$ cat config.mk
export PLATFORM = ihp-sg13g2
export DESIGN_NAME = vga_timing_gen_flat
export DESIGN_NICKNAME = d
export VERILOG_FILES = /design/src/rtl/vga_timing_gen_if.sv /design/src/rtl/vga_timing_gen.sv /design/src/flat_wrapper.sv
export SDC_FILE = /design/constraint.sdc
export NUM_CORES = 1
export LEC_CHECK = 0
export BUFFER_PORTS_ARGS = -buffer_cell sg13g2_buf_2
export CORE_UTILIZATION = 40
export CTS_BUF_LIST = sg13g2_buf_8
export CTS_CLUSTER_SIZE = 8
export DETAILED_ROUTE_END_ITERATION = 16
export HOLD_SLACK_MARGIN = 0.08
export PLACE_DENSITY = 0.58
export SLEW_MARGIN = 10
export SYNTH_ARGS = -nofsm -noshare
export SYNTH_HDL_FRONTEND = slang
export SYNTH_SLANG_ARGS = --single-unit
$ cat constraint.sdc
create_clock -name clk -period 6.04 [get_ports clk]
set_input_delay 0.302 -clock clk [delete_from_list [all_inputs] [get_ports clk]]
set_output_delay 0.302 -clock clk [all_outputs]
set_load 0.01 [all_outputs]
$ cat src/rtl/vga_timing_gen_if.sv
// vga_timing_gen_if: framebuffer read port plus timed video output of the VGA timing generator
interface vga_timing_gen_if #(
  parameter int ADDR_W = 19,
  parameter int WIDTH  = 12
);
  logic [ADDR_W-1:0] address;
  logic [31:0]       data;
  logic [WIDTH-1:0]  hdata;
  logic [WIDTH-1:0]  vdata;
  logic              hsync;
  logic              vsync;
  logic              data_enable;
  logic              frame_start;
  logic              line_start;
  logic [7:0]        red;
  logic [7:0]        green;
  logic [7:0]        blue;
  modport master (
    output address, hdata, vdata, hsync, vsync, data_enable, frame_start, line_start, red, green, blue,
    input  data
  );
  modport slave (
    input  address, hdata, vdata, hsync, vsync, data_enable, frame_start, line_start, red, green, blue,
    output data
  );
endinterface

$ cat src/rtl/vga_timing_gen.sv
// vga_timing_gen: VGA h/v timing with framebuffer addressing and latency-matched video outputs
// Optional colour-bar source with test_mode port: define VGA_TEST_PATTERN_EN.
module vga_timing_gen #(
  parameter int   WIDTH   = 12,
  parameter int   HSIZE   = 800,
  parameter int   HFP     = 856,
  parameter int   HSP     = 976,
  parameter int   HMAX    = 1040,
  parameter int   VSIZE   = 600,
  parameter int   VFP     = 637,
  parameter int   VSP     = 643,
  parameter int   VMAX    = 666,
  parameter logic HSPP    = 1'b1,
  parameter logic VSPP    = 1'b1,
  parameter int   ADDR_W  = 19,
  parameter int   LATENCY = 2,
  parameter int   SCALE   = 0
) (
  input logic clk,
  input logic rst_n,
  input logic en,
`ifdef VGA_TEST_PATTERN_EN
  input logic test_mode,
`endif
  vga_timing_gen_if.master bus
);
  typedef struct packed {
    logic [WIDTH-1:0] h;
    logic [WIDTH-1:0] v;
    logic             hs;
    logic             vs;
    logic             de;
    logic             fs;
    logic             ls;
  } pix_t;
  localparam pix_t IDLE = '{h: '0, v: '0, hs: !HSPP, vs: !VSPP, de: 1'b0, fs: 1'b0, ls: 1'b0};
  localparam logic [WIDTH-1:0]  SMASK = WIDTH'((1 << SCALE) - 1);
  localparam logic [ADDR_W-1:0] LSTEP = ADDR_W'(HSIZE >> SCALE);
  logic [WIDTH-1:0]  h, v, h_n, v_n;
  logic [ADDR_W-1:0] base, base_n, addr;
  logic              h_wrap, f_wrap;
  pix_t              cur, q;
  pix_t              pipe [LATENCY];
  logic [23:0]       pix, rgb;
  logic              unused_hi;
  // base tracks (v>>SCALE)*(HSIZE>>SCALE) by adding one scaled line width per source line
  always_comb begin
    h_wrap = h == WIDTH'(HMAX - 1);
    f_wrap = h_wrap && v == WIDTH'(VMAX - 1);
    h_n    = (!en || h_wrap) ? '0 : h + WIDTH'(1);
    v_n    = (!en || f_wrap) ? '0 : h_wrap ? v + WIDTH'(1) : v;
    base_n = (!en || f_wrap) ? '0 : (h_wrap && (v & SMASK) == SMASK) ? base + LSTEP : base;
  end
  always_ff @(posedge clk or negedge rst_n)
    if (!rst_n) begin
      h    <= '0;
      v    <= '0;
      base <= '0;
      addr <= '0;
    end else begin
      h    <= h_n;
      v    <= v_n;
      base <= base_n;
      addr <= (h_n < WIDTH'(HSIZE) && v_n < WIDTH'(VSIZE)) ? base_n + ADDR_W'(h_n >> SCALE) : '0;
    end
  always_comb
    cur = en ? pix_t'{h: h, v: v,
                      hs: (h >= WIDTH'(HFP) && h < WIDTH'(HSP)) ? HSPP : !HSPP,
                      vs: (v >= WIDTH'(VFP) && v < WIDTH'(VSP)) ? VSPP : !VSPP,
                      de: h < WIDTH'(HSIZE) && v < WIDTH'(VSIZE),
                      fs: h == '0 && v == '0,
                      ls: h == '0} : IDLE;
  // Position/sync ride a LATENCY-deep shift so they line up with the returning pixel word
  always_ff @(posedge clk or negedge rst_n)
    if (!rst_n) begin
      for (int i = 0; i < LATENCY; i++) pipe[i] <= IDLE;
    end else begin
      pipe[0] <= cur;
      for (int i = 1; i < LATENCY; i++) pipe[i] <= pipe[i-1];
    end
  assign q = pipe[LATENCY-1];
`ifdef VGA_TEST_PATTERN_EN
  logic [2:0]  bar;
  logic [31:0] hx;
  // bar = hdata*8/HSIZE, found by comparing against the seven bar boundaries
  always_comb begin
    hx  = 32'(q.h) << 3;
    bar = '0;
    for (int k = 1; k < 8; k++) bar = bar + ((hx >= 32'(k * HSIZE)) ? 3'd1 : 3'd0);
    pix = test_mode ? {{8{bar[2]}}, {8{bar[1]}}, {8{bar[0]}}} : bus.data[23:0];
  end
`else
  assign pix = bus.data[23:0];
`endif
  assign rgb             = q.de ? pix : '0;
  assign unused_hi       = ^bus.data[31:24];
  assign bus.address     = addr;
  assign bus.hdata       = q.h;
  assign bus.vdata       = q.v;
  assign bus.hsync       = q.hs;
  assign bus.vsync       = q.vs;
  assign bus.data_enable = q.de;
  assign bus.frame_start = q.fs;
  assign bus.line_start  = q.ls;
  assign {bus.red, bus.green, bus.blue} = rgb;
endmodule
$ cat src/flat_wrapper.sv
// flat-port wrapper written by rule: the top's interface ports become plain ports
module vga_timing_gen_flat 
#(
  parameter int   WIDTH   = 12,
  parameter int   HSIZE   = 800,
  parameter int   HFP     = 856,
  parameter int   HSP     = 976,
  parameter int   HMAX    = 1040,
  parameter int   VSIZE   = 600,
  parameter int   VFP     = 637,
  parameter int   VSP     = 643,
  parameter int   VMAX    = 666,
  parameter logic HSPP    = 1'b1,
  parameter logic VSPP    = 1'b1,
  parameter int   ADDR_W  = 19,
  parameter int   LATENCY = 2,
  parameter int   SCALE   = 0
)
  (clk, rst_n, en, bus_address, bus_hdata, bus_vdata, bus_hsync, bus_vsync, bus_data_enable, bus_frame_start, bus_line_start, bus_red, bus_green, bus_blue, bus_data);
  vga_timing_gen_if #(.ADDR_W(ADDR_W), .WIDTH(WIDTH)) bus_i ();
  input logic clk;
  input logic rst_n;
  input logic en;
  output wire logic [$bits(bus_i.address)-1:0] bus_address;
  output wire logic [$bits(bus_i.hdata)-1:0] bus_hdata;
  output wire logic [$bits(bus_i.vdata)-1:0] bus_vdata;
  output wire logic [$bits(bus_i.hsync)-1:0] bus_hsync;
  output wire logic [$bits(bus_i.vsync)-1:0] bus_vsync;
  output wire logic [$bits(bus_i.data_enable)-1:0] bus_data_enable;
  output wire logic [$bits(bus_i.frame_start)-1:0] bus_frame_start;
  output wire logic [$bits(bus_i.line_start)-1:0] bus_line_start;
  output wire logic [$bits(bus_i.red)-1:0] bus_red;
  output wire logic [$bits(bus_i.green)-1:0] bus_green;
  output wire logic [$bits(bus_i.blue)-1:0] bus_blue;
  input wire logic [$bits(bus_i.data)-1:0] bus_data;
  assign bus_address = bus_i.address;
  assign bus_hdata = bus_i.hdata;
  assign bus_vdata = bus_i.vdata;
  assign bus_hsync = bus_i.hsync;
  assign bus_vsync = bus_i.vsync;
  assign bus_data_enable = bus_i.data_enable;
  assign bus_frame_start = bus_i.frame_start;
  assign bus_line_start = bus_i.line_start;
  assign bus_red = bus_i.red;
  assign bus_green = bus_i.green;
  assign bus_blue = bus_i.blue;
  assign bus_i.data = bus_data;
  vga_timing_gen #(.WIDTH(WIDTH), .HSIZE(HSIZE), .HFP(HFP), .HSP(HSP), .HMAX(HMAX), .VSIZE(VSIZE), .VFP(VFP), .VSP(VSP), .VMAX(VMAX), .HSPP(HSPP), .VSPP(VSPP), .ADDR_W(ADDR_W), .LATENCY(LATENCY), .SCALE(SCALE)) u_core (.clk(clk), .rst_n(rst_n), .en(en), .bus(bus_i));
endmodule
# Word-level counts from Yosys, hierarchy flattened
# Index checks and enable logic that the tools add are counted.
[classes] addsub=4 magnitude_cmp=8 eq_ne=2 n_mux=10 reduce_logical=11
[ops] operator="$lt 12x10->1 const B" n=6
[ops] operator="$mux 19" n=3
[ops] operator="$mux 12" n=3
[ops] operator="$mux 29" n=1
[ops] operator="$add 12x1->12 const B" n=2
[ops] operator="$ge 12x10->1 const B" n=2
[ops] operator="$logic_not 12->1" n=2
[ops] operator="$mux 24" n=1
[ops] operator="$add 19x10->19 const B" n=1
[ops] operator="$add 19x12->19" n=1
[ops] operator="$eq 12x10->1 const B" n=1
[ops] operator="$eq 12x11->1 const B" n=1
[ops] operator="$logic_and 1x1->1" n=6
[ops] operator="$logic_or 1x1->1" n=2
[ops] operator="$mux 1" n=2
[ops] operator="$logic_not 1->1" n=1
[totals] regBits=120 input_bits=35 out_inout_bits=72

# Longest topological paths before layout
# Gate-level depths: netlist of the first run.
[logic_depth] depth_word=7 mapped_depth=17

# Worst setup path after synthesis of the first run
# OpenSTA, ideal clock, no wires.
[synth_path] path_kind="reg-to-reg" from="register u_core.v[3]" to="register u_core.addr[15] (netlist: u_core.bus.address[15])" setup_time_ns=0.122 arrival_ns=2.252 required_ns=5.918 slack_ns=3.667 path_stages_with_launch=17 path_buffers=4 cell_sequence="dfrbpq_1 buf_8 and2_2 buf_8 and4_1 buf_8 a21oi_2 o21ai_1 xnor2_1 a221oi_1 buf_4 o21ai_1 nand4_1 a221oi_1 or3_2 and4_1 mux2_1"
[synth_between] elab_chain_cells=7
[synth_lines] item="start: declaration" line_no="vga_timing_gen.sv:39" rtl="logic [WIDTH-1:0] h, v, h_n, v_n;"
[synth_lines] item="start signal: assignment" line_no="vga_timing_gen.sv:62" rtl="v <= v_n;"
[synth_lines] item="branches (longest 6 deep; another with $add 12x1->12)"
[synth_lines] item="$mux 19 (*)" line_no="vga_timing_gen.sv:64" rtl="addr <= (h_n < WIDTH'(HSIZE) && v_n < WIDTH'(VSIZE)) ? base_n + ADDR_W'(h_n >> SCALE) : '0;"
[synth_lines] item="end signal: assignment" line_no="vga_timing_gen.sv:64"
[synth_lines] item="end: declaration" line_no="vga_timing_gen.sv:40" rtl="logic [ADDR_W-1:0] base, base_n, addr;"
# Every way passes the cells marked *.

# Worst setup path after layout of the first run
[layout_path] from="register u_core.h[0]" to="register u_core.addr[14] (netlist: u_core.bus.address[14])"
[layout_between] elab_chain_cells=7
[layout_lines] item="start: declaration" line_no="vga_timing_gen.sv:39"
[layout_lines] item="start signal: assignment" line_no="vga_timing_gen.sv:61" rtl="h <= h_n;"
[layout_lines] item="branches (longest 6 deep; another with $add 19x12->19)"
[layout_lines] item="$mux 19 (*)" line_no="vga_timing_gen.sv:64"
# Marked as above.

==> qor.yml, run 1 <==
timing:
  setup_violations: 0
  rsz0062_at_grt: "no"
  clock_skew_ns: 0.00508
  worst_slew_pin_slew_ns: 0.488
  holdWs_ns: 0.188
  fin_crit_ns: 3.13
  slew_headroom: 0.805
  fin_ws_ns: 2.91
  fin_tns_setup_ns: 0
  clock.fmax_mhz: 320
  hold_violations: 0
  slew_violations: 0
  period_share: 0.518
  fanout_violations: 1
synthesis:
  ys.flop_type: "dfrbpq_1"
  syn_area_per_cell_um2: 17.9
  syn_inst: 604
  synthDistinctLibCells: 44
  seq_area_frac_synth: 0.545
  syn_nets: 639
  netlist.area_leader.share: 0.545
  synth_area_leaders: "dfrbpq_1 (54%), and2_1 (4.8%), nor2_1 (4.6%), xnor2_1 (3.9%), buf_8 (3.1%)"
  yosysTopAreaCell: "dfrbpq_1"
  ys_ff_latch: 120
  yosys_warnings: 1
  synth_area_um2: 10800
placed_design:
  placedInstanceArea_um2: 11200
  pre_cts_slack_ns: 2.90
  place.detailed.hpwl_mm: 14.4
  place_inst: 679
  gp_congestion: 0.533
  io_buffer_count: 98
final_layout:
  layout-drive-gt1-share: 0.231
  final_cells: 736
  num_antenna_cells: 0
  nNetsFinal: 765
  filler_cell_count: 1561
  final_util: 0.466
  fin_area_um2: 12400
  area_growth_pct: 14.7
status:
  status: "finished, violations left"
  violations: "max-fanout violations"
min_path:
  hold_depth: 0
  min_path_type: "register to register"
route:
  route.metal4.wl_um: 449
  dr_wl_metal3_mm: 8.42
  drc: 0
  drt-wirelength-per-cell_um: 25.9
  dr_total_vias: 4411
  drt-metal2-wl_mm: 10.2
  antenna_left: 0
  firstDrtPassIters: 4
  wl_mm: 19.1
  drt_iter0_markers: 209
  viasPerCell: 5.99
setup_path:
  arrival_ns: 3.30
  worst_setup_path_end_kind: "register"
  start_kind: "register"
  reg2reg_depth: 12
  cp.required_ns: 6.22
  cp_max_fo: 8
  critPathKind: "register to register"
clock_tree:
  clock_sinks: 120
  cts_resized: 0
  ctsHtreeMaxLevel: 5
  cts-buffers-inserted: 49
  clkLatencyLatePin_ns: 0.30
  clk_path_buf_depth: 3
  cts-hold-fix-buffers: 0
  cts_setup_buffers: 0
  ctsRootBufferMaster: "buf_8"
  clk_pin_slew_ns: 0.02
  cts_tree: "built"
grt:
  grt_max_degree: 17
  grt_overflow: 0
  grt_use_total: 0.0646
  grt_pass1_vias: 4468
  grt_pass1_wl_mm: 29.7
  grt_antenna_before_repair: 0
run:
  cap_violations: 0
die:
  die_x_um: 199
  taps: 0
  dieArea_um2: 39700
  die_h_um: 199
  initial_utilization: 0.406
  top_level_ports: 107
  coreArea_um2: 26600
  row_count: 43
pwr:
  ir_worst_vdd_mv: 1.58
  power_density_nw_per_um2: 163
  power_mw: 2.01
  p_leak_nw: 962
## power breakdown
| group | internal, mW | total (mW) | switching [mW] |
|---|---|---|---|
| Sequential | 1.09 | 1.09 | 0.00385 |
| Clock | 0.595 | 0.864 | 0.268 |
| Combinational | 0.0235 | 0.0571 | 0.0336 |
| Total | 1.71 | 2.01 | 0.306 |
## state kept, by name, indices dropped and copies added, names as in the netlist, 12 cells and up
name / cells
u_core.base: 19
u_core.h: 12
u_core.bus.vdata: 12
u_core.pipe: 29
u_core.v: 12
u_core.bus.hdata: 12
u_core.bus.address: 19
## metal layers
metal	vias to the layer above	part of all wire	track usage
Metal1	2323	-	-
Metal2	1986	0.53	0.161
Metal3	98	0.44	0.102
Metal4	4	0.024	0.00190
Metal5	-	0.00026	0
## logic make-up after synthesis
group / Yosys count / synth area share
AND/OR/NAND/NOR: 261 / 0.219
flip-flops: 120 / 0.545
buffers and inverters: 94 / 0.0899
AO/OA/AOI/OAI: 75 / 0.0712
XOR/XNOR: 46 / 0.0619
multiplexers: 8 / 0.0136
## cell usage after synthesis (3+ instances only)
| cell | n |
|---|---|
| or2_1 | 8 |
| mux2_1 | 7 |
| nor3_1 | 15 |
| a21o_1 | 5 |
| nand4_1 | 8 |
| nand2b_1 | 6 |
| and2_1 | 57 |
| xnor2_1 | 29 |
| nor2_2 | 4 |
| buf_1 | 39 |
| xor2_1 | 17 |
| buf_8 | 14 |
| nor3_2 | 3 |
| a221oi_1 | 10 |
| nor4_1 | 3 |
| dfrbpq_1 | 120 |
| nand2_1 | 35 |
| and4_1 | 7 |
| o21ai_1 | 32 |
| buf_2 | 8 |
| a21oi_1 | 21 |
| inv_1 | 24 |
| and3_2 | 3 |
| nor2b_1 | 6 |
| and3_1 | 4 |
| a22oi_1 | 6 |
| buf_4 | 7 |
| nand3_1 | 19 |
| nor2_1 | 69 |
## critical path, stage by stage (launching register included)
cell and delay, ns:
dfrbpq_1 0.27, and4_1 0.28, nand4_1 0.37, a21oi_2 0.23
o21ai_1 0.20, xnor2_1 0.13, a221oi_1 0.42, o21ai_1 0.21
a221oi_1 0.25, a221oi_1 0.12, nor3_2 0.26, nor3_1 0.10
mux2_1 0.15
## cells in the final DEF, fill, tap and decap left out, types with 3 or more instances in the layout
cell / instances
xnor2_1: 29
and4_1: 7
xor2_1: 17
and3_2: 3
a21oi_1: 21
dfrbpq_1: 120
a21o_1: 5
inv_1: 32
or2_1: 8
nor2_1: 69
o21ai_1: 32
nand2_1: 35
nand2b_1: 6
buf_8: 49
nor3_2: 3
nand4_1: 8
buf_2: 98
a221oi_1: 10
a22oi_1: 6
nor2b_1: 6
nand3_1: 19
and2_1: 57
nor4_1: 3
buf_1: 46
mux2_1: 7
nor2_2: 4
nor3_1: 15
and3_1: 4
## final timing paths
kind                       slack (ns)                     end             from
max in group asynchronous        4.49        u_core.bus.hsync            rst_n
min                              0.19     u_core.bus.vdata[7]  u_core.pipe[41]
max                              2.91  u_core.bus.address[14]      u_core.h[0]
max reg2reg                      2.91  u_core.bus.address[14]      u_core.h[0]
min reg2reg                      0.19     u_core.bus.vdata[7]  u_core.pipe[41]
min in group asynchronous        0.24  u_core.bus.address[16]            rst_n
## layout make-up
type / count / area (um2) / share of cell area
timing repair buffer: 144 / 1220 / 0.0987
sequential: 120 / 5880 / 0.475
multi-input combinational: 390 / 3950 / 0.319
clock buffer: 49 / 1160 / 0.0933
clock inverter: 8 / 43.5 / 0.00352
inverter: 25 / 138 / 0.0111
No activity file was read; power rests on OpenSTA's default activity.
==> run 2: changes to the inputs <==
Settings changed: PLACE_DENSITY 0.58 to 0.6.
Clock period 6.04 ns to 2.8 ns, I/O delays scaled along.
==> run 2 against run 1 <==
The flow still finishes with violations (max-fanout violations). Clock power is 120% higher. Combinational power is 120% higher. Sequential power is 120% higher. Via count is 2.4% higher. Fmax is 19% higher. Design area is 1.6% higher. Worst setup slack worse by 2.7 ns. Global-route usage is 0.26 points higher.
==> qor.yml, run 2 (same netlist as run 1, synthesis figures left out) <==
pwr:
  p_leak_nw: 951  # -1.2%
  ir_worst_vdd_mv: 4.51  # +190%
  power_density_nw_per_um2: 345  # +110%
  power.share.switching: 0.151  # -0.000245
  power_mw: 4.35  # +120%
  comb_power_share: 0.029  # about the same
  p_clk_frac: 0.428  # about the same
  seqPwrFrac: 0.542  # about the same
  p_sw_mw: 0.658  # +120%
  intPower_mw: 3.69  # +120%
grt:
  grt_pass1_vias: 4625  # +3.5%
  grt_pass1_wl_mm: 30.9  # +4.0%
  grt_antenna_before_repair: 0  # unchanged
  grt_overflow: 0  # unchanged
  grt_max_degree: 17  # unchanged
  grt_use_total: 0.0672  # +0.00256
placed_design:
  place.detailed.hpwl_mm: 15.1  # +4.7%
  placedInstanceArea_um2: 11300  # +0.94%
  gp_congestion: 0.527  # -1.2%
  io_buffer_count: 98  # unchanged
route:
  drt-wirelength-per-cell_um: 26.1  # +0.65%
  antenna_left: 0  # unchanged
  firstDrtPassIters: 4  # unchanged
  drc: 0  # unchanged
  drt_iter0_markers: 233  # +11%
  dr_total_vias: 4515  # +2.4%
  wl_mm: 19.7  # +3.5%
  viasPerCell: 5.96  # -0.48%
final_layout:
  layout-drive-gt1-share: 0.232  # +0.00152
  num_antenna_cells: 0  # unchanged
  nNetsFinal: 786  # +2.7%
  fin_area_um2: 12600  # +1.6%
  largest_register_ffs: 29  # unchanged
  regMostFlops: "u_core.pipe"
  area_growth_pct: 16.6
  final_cell_mix: "dfrbpq_1 (120), buf_2 (101), nor2_1 (69)"
  mostFrequentLayoutCell: "dfrbpq_1"
clock_tree:
  ctsRootBufferMaster: "buf_8"
  clk_path_buf_depth: 3  # unchanged
  cts_tree: "built"
  cts-buffers-inserted: 49  # unchanged
  clock_sinks: 120  # unchanged
  clkLatencyLatePin_ns: 0.30  # about the same
  clk_pin_slew_ns: 0.02  # about the same
  ctsHtreeMaxLevel: 5  # unchanged
setup_path:
  cp_max_fo: 7  # -1
  reg2reg_depth: 14  # +2
  arrival_ns: 2.80  # -0.50 ns
  start_kind: "register"
  critPathKind: "register to register"
  cp.required_ns: 2.98  # -3.24 ns
  worst_setup_path_end_kind: "register"
die:
  row_count: 43  # unchanged
  die_h_um: 199  # unchanged
  initial_utilization: 0.406  # unchanged
  die_x_um: 199  # unchanged
  dieArea_um2: 39700  # unchanged
  top_level_ports: 107  # unchanged
  coreArea_um2: 26600  # unchanged
  taps: 0  # unchanged
timing:
  fanout_violations: 1  # unchanged
  period_share: 0.937  # +0.419
  worst_slew_pin_slew_ns: 0.346  # -0.142 ns
  hold_violations: 0  # unchanged
  slew_violations: 0  # unchanged
  setup_violations: 0  # unchanged
  clock_skew_ns: 0.00899  # +0.00391 ns
  clock.fmax_mhz: 381  # +19%
  slew_headroom: 0.862  # +0.0568
  holdWs_ns: 0.159  # -0.0292 ns
  fin_crit_ns: 2.62  # -0.506 ns
min_path:
  min_path_type: "input pin to register"
  hold_depth: 4  # +4
run:
  cap_violations: 0  # unchanged
status:
  status: "finished, violations left"
  violations: "max-fanout violations"
## run 2: cell count changes in the layout (fill, tap and decap cells not counted)
cell / delta
buf_8: +1
dlygate4sd3_1: +1
buf_1: +14
buf_4: +2
buf_2: +3
## run 2: metrics by stage
step,setup slack (ns),setup TNS [ns],util,cells
3_3_place_gp,0.227,0,0.424,693
6_report,0.177,0,0.473,757
5_1_grt,-0.0403,-0.0827,0.473,757
4_1_cts,0.134,0,0.470,751
3_5_place_dp,0.175,0,0.424,693
2_1_floorplan,0.427,0,-,604
## run 2: power by group through the flow
| stage | combinational (mW) | sequential [mW] | clock [mW] |
|---|---|---|---|
| 2_1_floorplan | 0.0641 | 2.37 | 0 |
| 3_3_place_gp | 0.126 | 2.37 | 0 |
| 3_5_place_dp | 0.129 | 2.37 | 0 |
| 4_1_cts | 0.130 | 2.36 | 1.89 |
| 5_1_grt | 0.141 | 2.36 | 1.97 |
| 6_report | 0.128 | 2.36 | 1.86 |
## run 2: per-layer routing
| layer | GRT usage | part of all wire | vias to the layer above | wire (um) |
|---|---|---|---|---|
| Metal5 | 0 | 0.00030 | - | 6 |
| Metal4 | 0.00213 | 0.033 | 2 | 661 |
| Metal3 | 0.101 | 0.42 | 137 | 8340 |
| Metal2 | 0.174 | 0.54 | 2005 | 10700 |
| Metal1 | - | - | 2371 | - |
## run 2: what timing repair did
action                     4_1_cts  5_1_grt
hold endpoints to repair         3        0
setup endpoints to repair        0        7
resized for setup                0        0
setup buffers                    0        6
hold buffers                     1        0
## run 2: path summary, 6_finish.rpt
path | slack, ns | end | startpoint
hold reg to reg | 0.19 | u_core.bus.hdata[5] | u_core.pipe[51]
hold / removal | 0.16 | u_core.bus.address[3] | en
setup / recovery | 0.18 | u_core.bus.address[15] | u_core.h[4]
setup reg to reg | 0.18 | u_core.bus.address[15] | u_core.h[4]
max in group asynchronous | 1.46 | u_core.bus.hdata[10] | rst_n
min in group asynchronous | 0.43 | u_core.bus.address[17] | rst_n
## run 2: worst max-delay path, cell delays in order (launching register included)
cell      delay (ns)
dfrbpq_1        0.23
nor4_2          0.22
nand4_1         0.23
a21oi_2         0.13
o21ai_1         0.13
buf_1           0.11
o21ai_1         0.11
a221oi_1        0.12
o21ai_1         0.20
nand4_1         0.16
buf_4           0.12
a221oi_1        0.22
or3_2           0.19
and4_1          0.17
mux2_1          0.16
## run 2: layout make-up
class,count,area (um2)
Fill cell,1564,14000
Sequential cell,120,5880
Multi-Input combinational cell,390,3950
Timing Repair Buffer,165,1420
Clock buffer,49,1160
Inverter,25,138
Clock inverter,8,43.5
==> run 3: changes to the inputs <==
Settings changed: CTS_CLUSTER_SIZE 8 to 4, PLACE_DENSITY 0.6 to not set.
==> run 3 against run 2 <==
The flow still finishes with violations (max-fanout violations). Design area down 0.25%. Cell count down 0.53%. First-iteration DRC count down 14%. Die area unchanged. Routed wire length down 4.4%. Critical endpoint unchanged. Count of clock-buffer cells in the layout unchanged. Clock power about the same. Critical path depth unchanged. Combinational power about the same. Via count down 0.78%. Global-route usage down 0.25 points. Largest cell class unchanged.
==> qor.yml, run 3 (same netlist as run 1, synthesis figures left out) <==
placed_design:
  place_inst: 688  # -0.72%
  place.detailed.hpwl_mm: 14.3  # -5.2%
  io_buffer_count: 98  # unchanged
  gp_congestion: 0.498  # -5.5%
run:
  cap_violations: 0  # unchanged
route:
  drt_iter0_markers: 201  # -14%
  antenna_left: 0  # unchanged
  wl_mm: 18.9  # -4.4%
  drc: 0  # unchanged
  dr_total_vias: 4480  # -0.78%
  viasPerCell: 5.95  # -0.25%
  firstDrtPassIters: 4  # unchanged
  drt-wirelength-per-cell_um: 25.1  # -3.9%
clock_tree:
  clk_path_buf_depth: 3  # unchanged
  clkLatencyLatePin_ns: 0.30  # about the same
  clock_sinks: 120  # unchanged
  cts-buffers-inserted: 49  # unchanged
  cts_tree: "built"
  clk_pin_slew_ns: 0.02  # about the same
  ctsHtreeMaxLevel: 5  # unchanged
  ctsRootBufferMaster: "buf_8"
final_layout:
  layout-drive-gt1-share: 0.232  # about the same
  mostFrequentLayoutCell: "dfrbpq_1"
  area_growth_pct: 16.3
  final_cell_mix: "dfrbpq_1 (120), buf_2 (100), nor2_1 (69)"
  final_cells: 753  # -0.53%
  regMostFlops: "u_core.pipe"
  largest_register_ffs: 29  # unchanged
  nNetsFinal: 782  # -0.51%
  num_antenna_cells: 0  # unchanged
timing:
  setup_violations: 0  # unchanged
  clock_skew_ns: 0.00651  # -0.00248 ns
  slew_headroom: 0.872  # +0.00963
  fanout_violations: 1  # unchanged
  fin_crit_ns: 2.59  # -0.0329 ns
  rsz0062_at_grt: "no"
  fin_tns_setup_ns: 0  # unchanged
  clock.fmax_mhz: 386  # +1.3%
  period_share: 0.925  # -0.0118
  hold_violations: 0  # unchanged
  slew_violations: 0  # unchanged
  worst_slew_pin_slew_ns: 0.322  # -0.0241 ns
die:
  die_h_um: 199  # unchanged
  taps: 0  # unchanged
  coreArea_um2: 26600  # unchanged
  dieArea_um2: 39700  # unchanged
  die_x_um: 199  # unchanged
  top_level_ports: 107  # unchanged
  row_count: 43  # unchanged
  initial_utilization: 0.406  # unchanged
setup_path:
  critical_path.cell_chain: "and4_1 > nand4_1 > buf_2 > a21oi_2 > o21ai_1 > buf_1 > o21ai_1 > a221oi_1 > o21ai_1 > nand4_1 > a221oi_1 > or3_2 > and4_1 > mux2_1"
  reg2reg_depth: 14  # unchanged
  critPathKind: "register to register"
  crit_path_frequent_cell: "o21ai_1"
  crit_family: "simple AND/OR/NAND/NOR gates"
  cpPeakStageDelay_ns: 0.27  # +0.04 ns
  reg2reg_from: "u_core.h[3]"
  cp_num_cells: 14  # unchanged
  cpMaxStageDelayCell: "a221oi_1"
  start_kind: "register"
  arrival_ns: 2.77  # -0.03 ns
  critPathBufInv: 2  # unchanged
  worst_setup_path_end_kind: "register"
  cp_max_fo: 6  # -1
  crit_path_start: "u_core.h[3]"
  cp.required_ns: 2.98  # about the same
  r2r_end: "u_core.bus.address[15]"
  r2r_slack_ns: 0.21  # +0.03 ns
  cp-endpoint: "u_core.bus.address[15]"
pwr:
  p_clk_frac: 0.429  # about the same
  comb_power_share: 0.029  # about the same
  intPower_mw: 3.69  # about the same
  power.share.switching: 0.152  # +0.000388
  p_sw_mw: 0.660  # +0.28%
  ir_worst_vdd_mv: 4.97  # +10%
  power_density_nw_per_um2: 346  # +0.27%
  p_leak_nw: 951  # about the same
  seqPwrFrac: 0.542  # about the same
status:
  violations: "max-fanout violations"
  status: "finished, violations left"
grt:
  grt_pass1_wl_mm: 29.7  # -3.8%
  grt_overflow: 0  # unchanged
  grt_pass1_vias: 4466  # -3.4%
  grt_use_total: 0.0646  # -0.00252
  grt_max_degree: 17  # unchanged
  grt_antenna_before_repair: 0  # unchanged
min_path:
  min_path_type: "input pin to register"
[run 3: stage by stage]
stage,total power [mW],utilization,worst slack [ns],instance area (um2),hold slack [ns]
after floorplan,2.44,-,0.427,10800,0.184
after global placement,2.50,0.423,0.268,11300,0.184
after detailed placement,2.50,0.423,0.166,11300,0.184
after CTS,4.38,0.469,0.131,12500,0.0851
after global routing,4.47,0.472,0.00172,12600,0.154
final,4.35,0.472,0.210,12600,0.159
[run 3: per-layer routing]
metal | up-vias | track usage | routed length [um]
Metal5 | - | 0 | 0
Metal2 | 2005 | 0.167 | 10100
Metal3 | 109 | 0.0983 | 8230
Metal4 | 0 | 0 | 514
Metal1 | 2366 | - | -
[run 3: worst min-delay path: stages]
cell,delay (ns)
buf_2,0.11
nand2_1,0.11
inv_1,0.06
[run 3: worst min path at each step]
| stage | start | endpoint | slack [ns] | depth (start not counted) |
|---|---|---|---|---|
| after floorplan | u_core.pipe[31] | u_core.bus.data_enable | 0.18 | 0 |
| after global placement | u_core.pipe[40] | u_core.bus.vdata[6] | 0.18 | 0 |
| after detailed placement | u_core.pipe[30] | u_core.bus.frame_start | 0.18 | 0 |
| after CTS | rst_n | u_core.pipe[49] | 0.09 | 1 |
| after global routing | en | u_core.h[4] | 0.15 | 3 |
| final | en | u_core.h[4] | 0.16 | 3 |
[run 3: what timing repair did]
item                                    CTS  global route
endpoints found under the setup margin    0             7
gates resized for setup                   0             0
hold buffers                              0             1
setup buffers                             0             7
hold endpoints to repair                  0             1
[run 3: layout make-up]
cell class	instances	area (um2)
clock buffers	49	1160
clock inverters	8	43.5
fillers	1565	14100
inverters	25	138
multi-input cells	390	3950
flip-flops and latches	120	5880
repair buffers	161	1390
[run 3: power by group through the flow]
stage / sequential, mW / clock [mW] / combinational (mW)
3_5_place_dp: 2.37 / 0 / 0.127
2_1_floorplan: 2.37 / 0 / 0.0641
6_report: 2.36 / 1.86 / 0.127
4_1_cts: 2.36 / 1.90 / 0.128
5_1_grt: 2.36 / 1.98 / 0.140
3_3_place_gp: 2.37 / 0 / 0.124
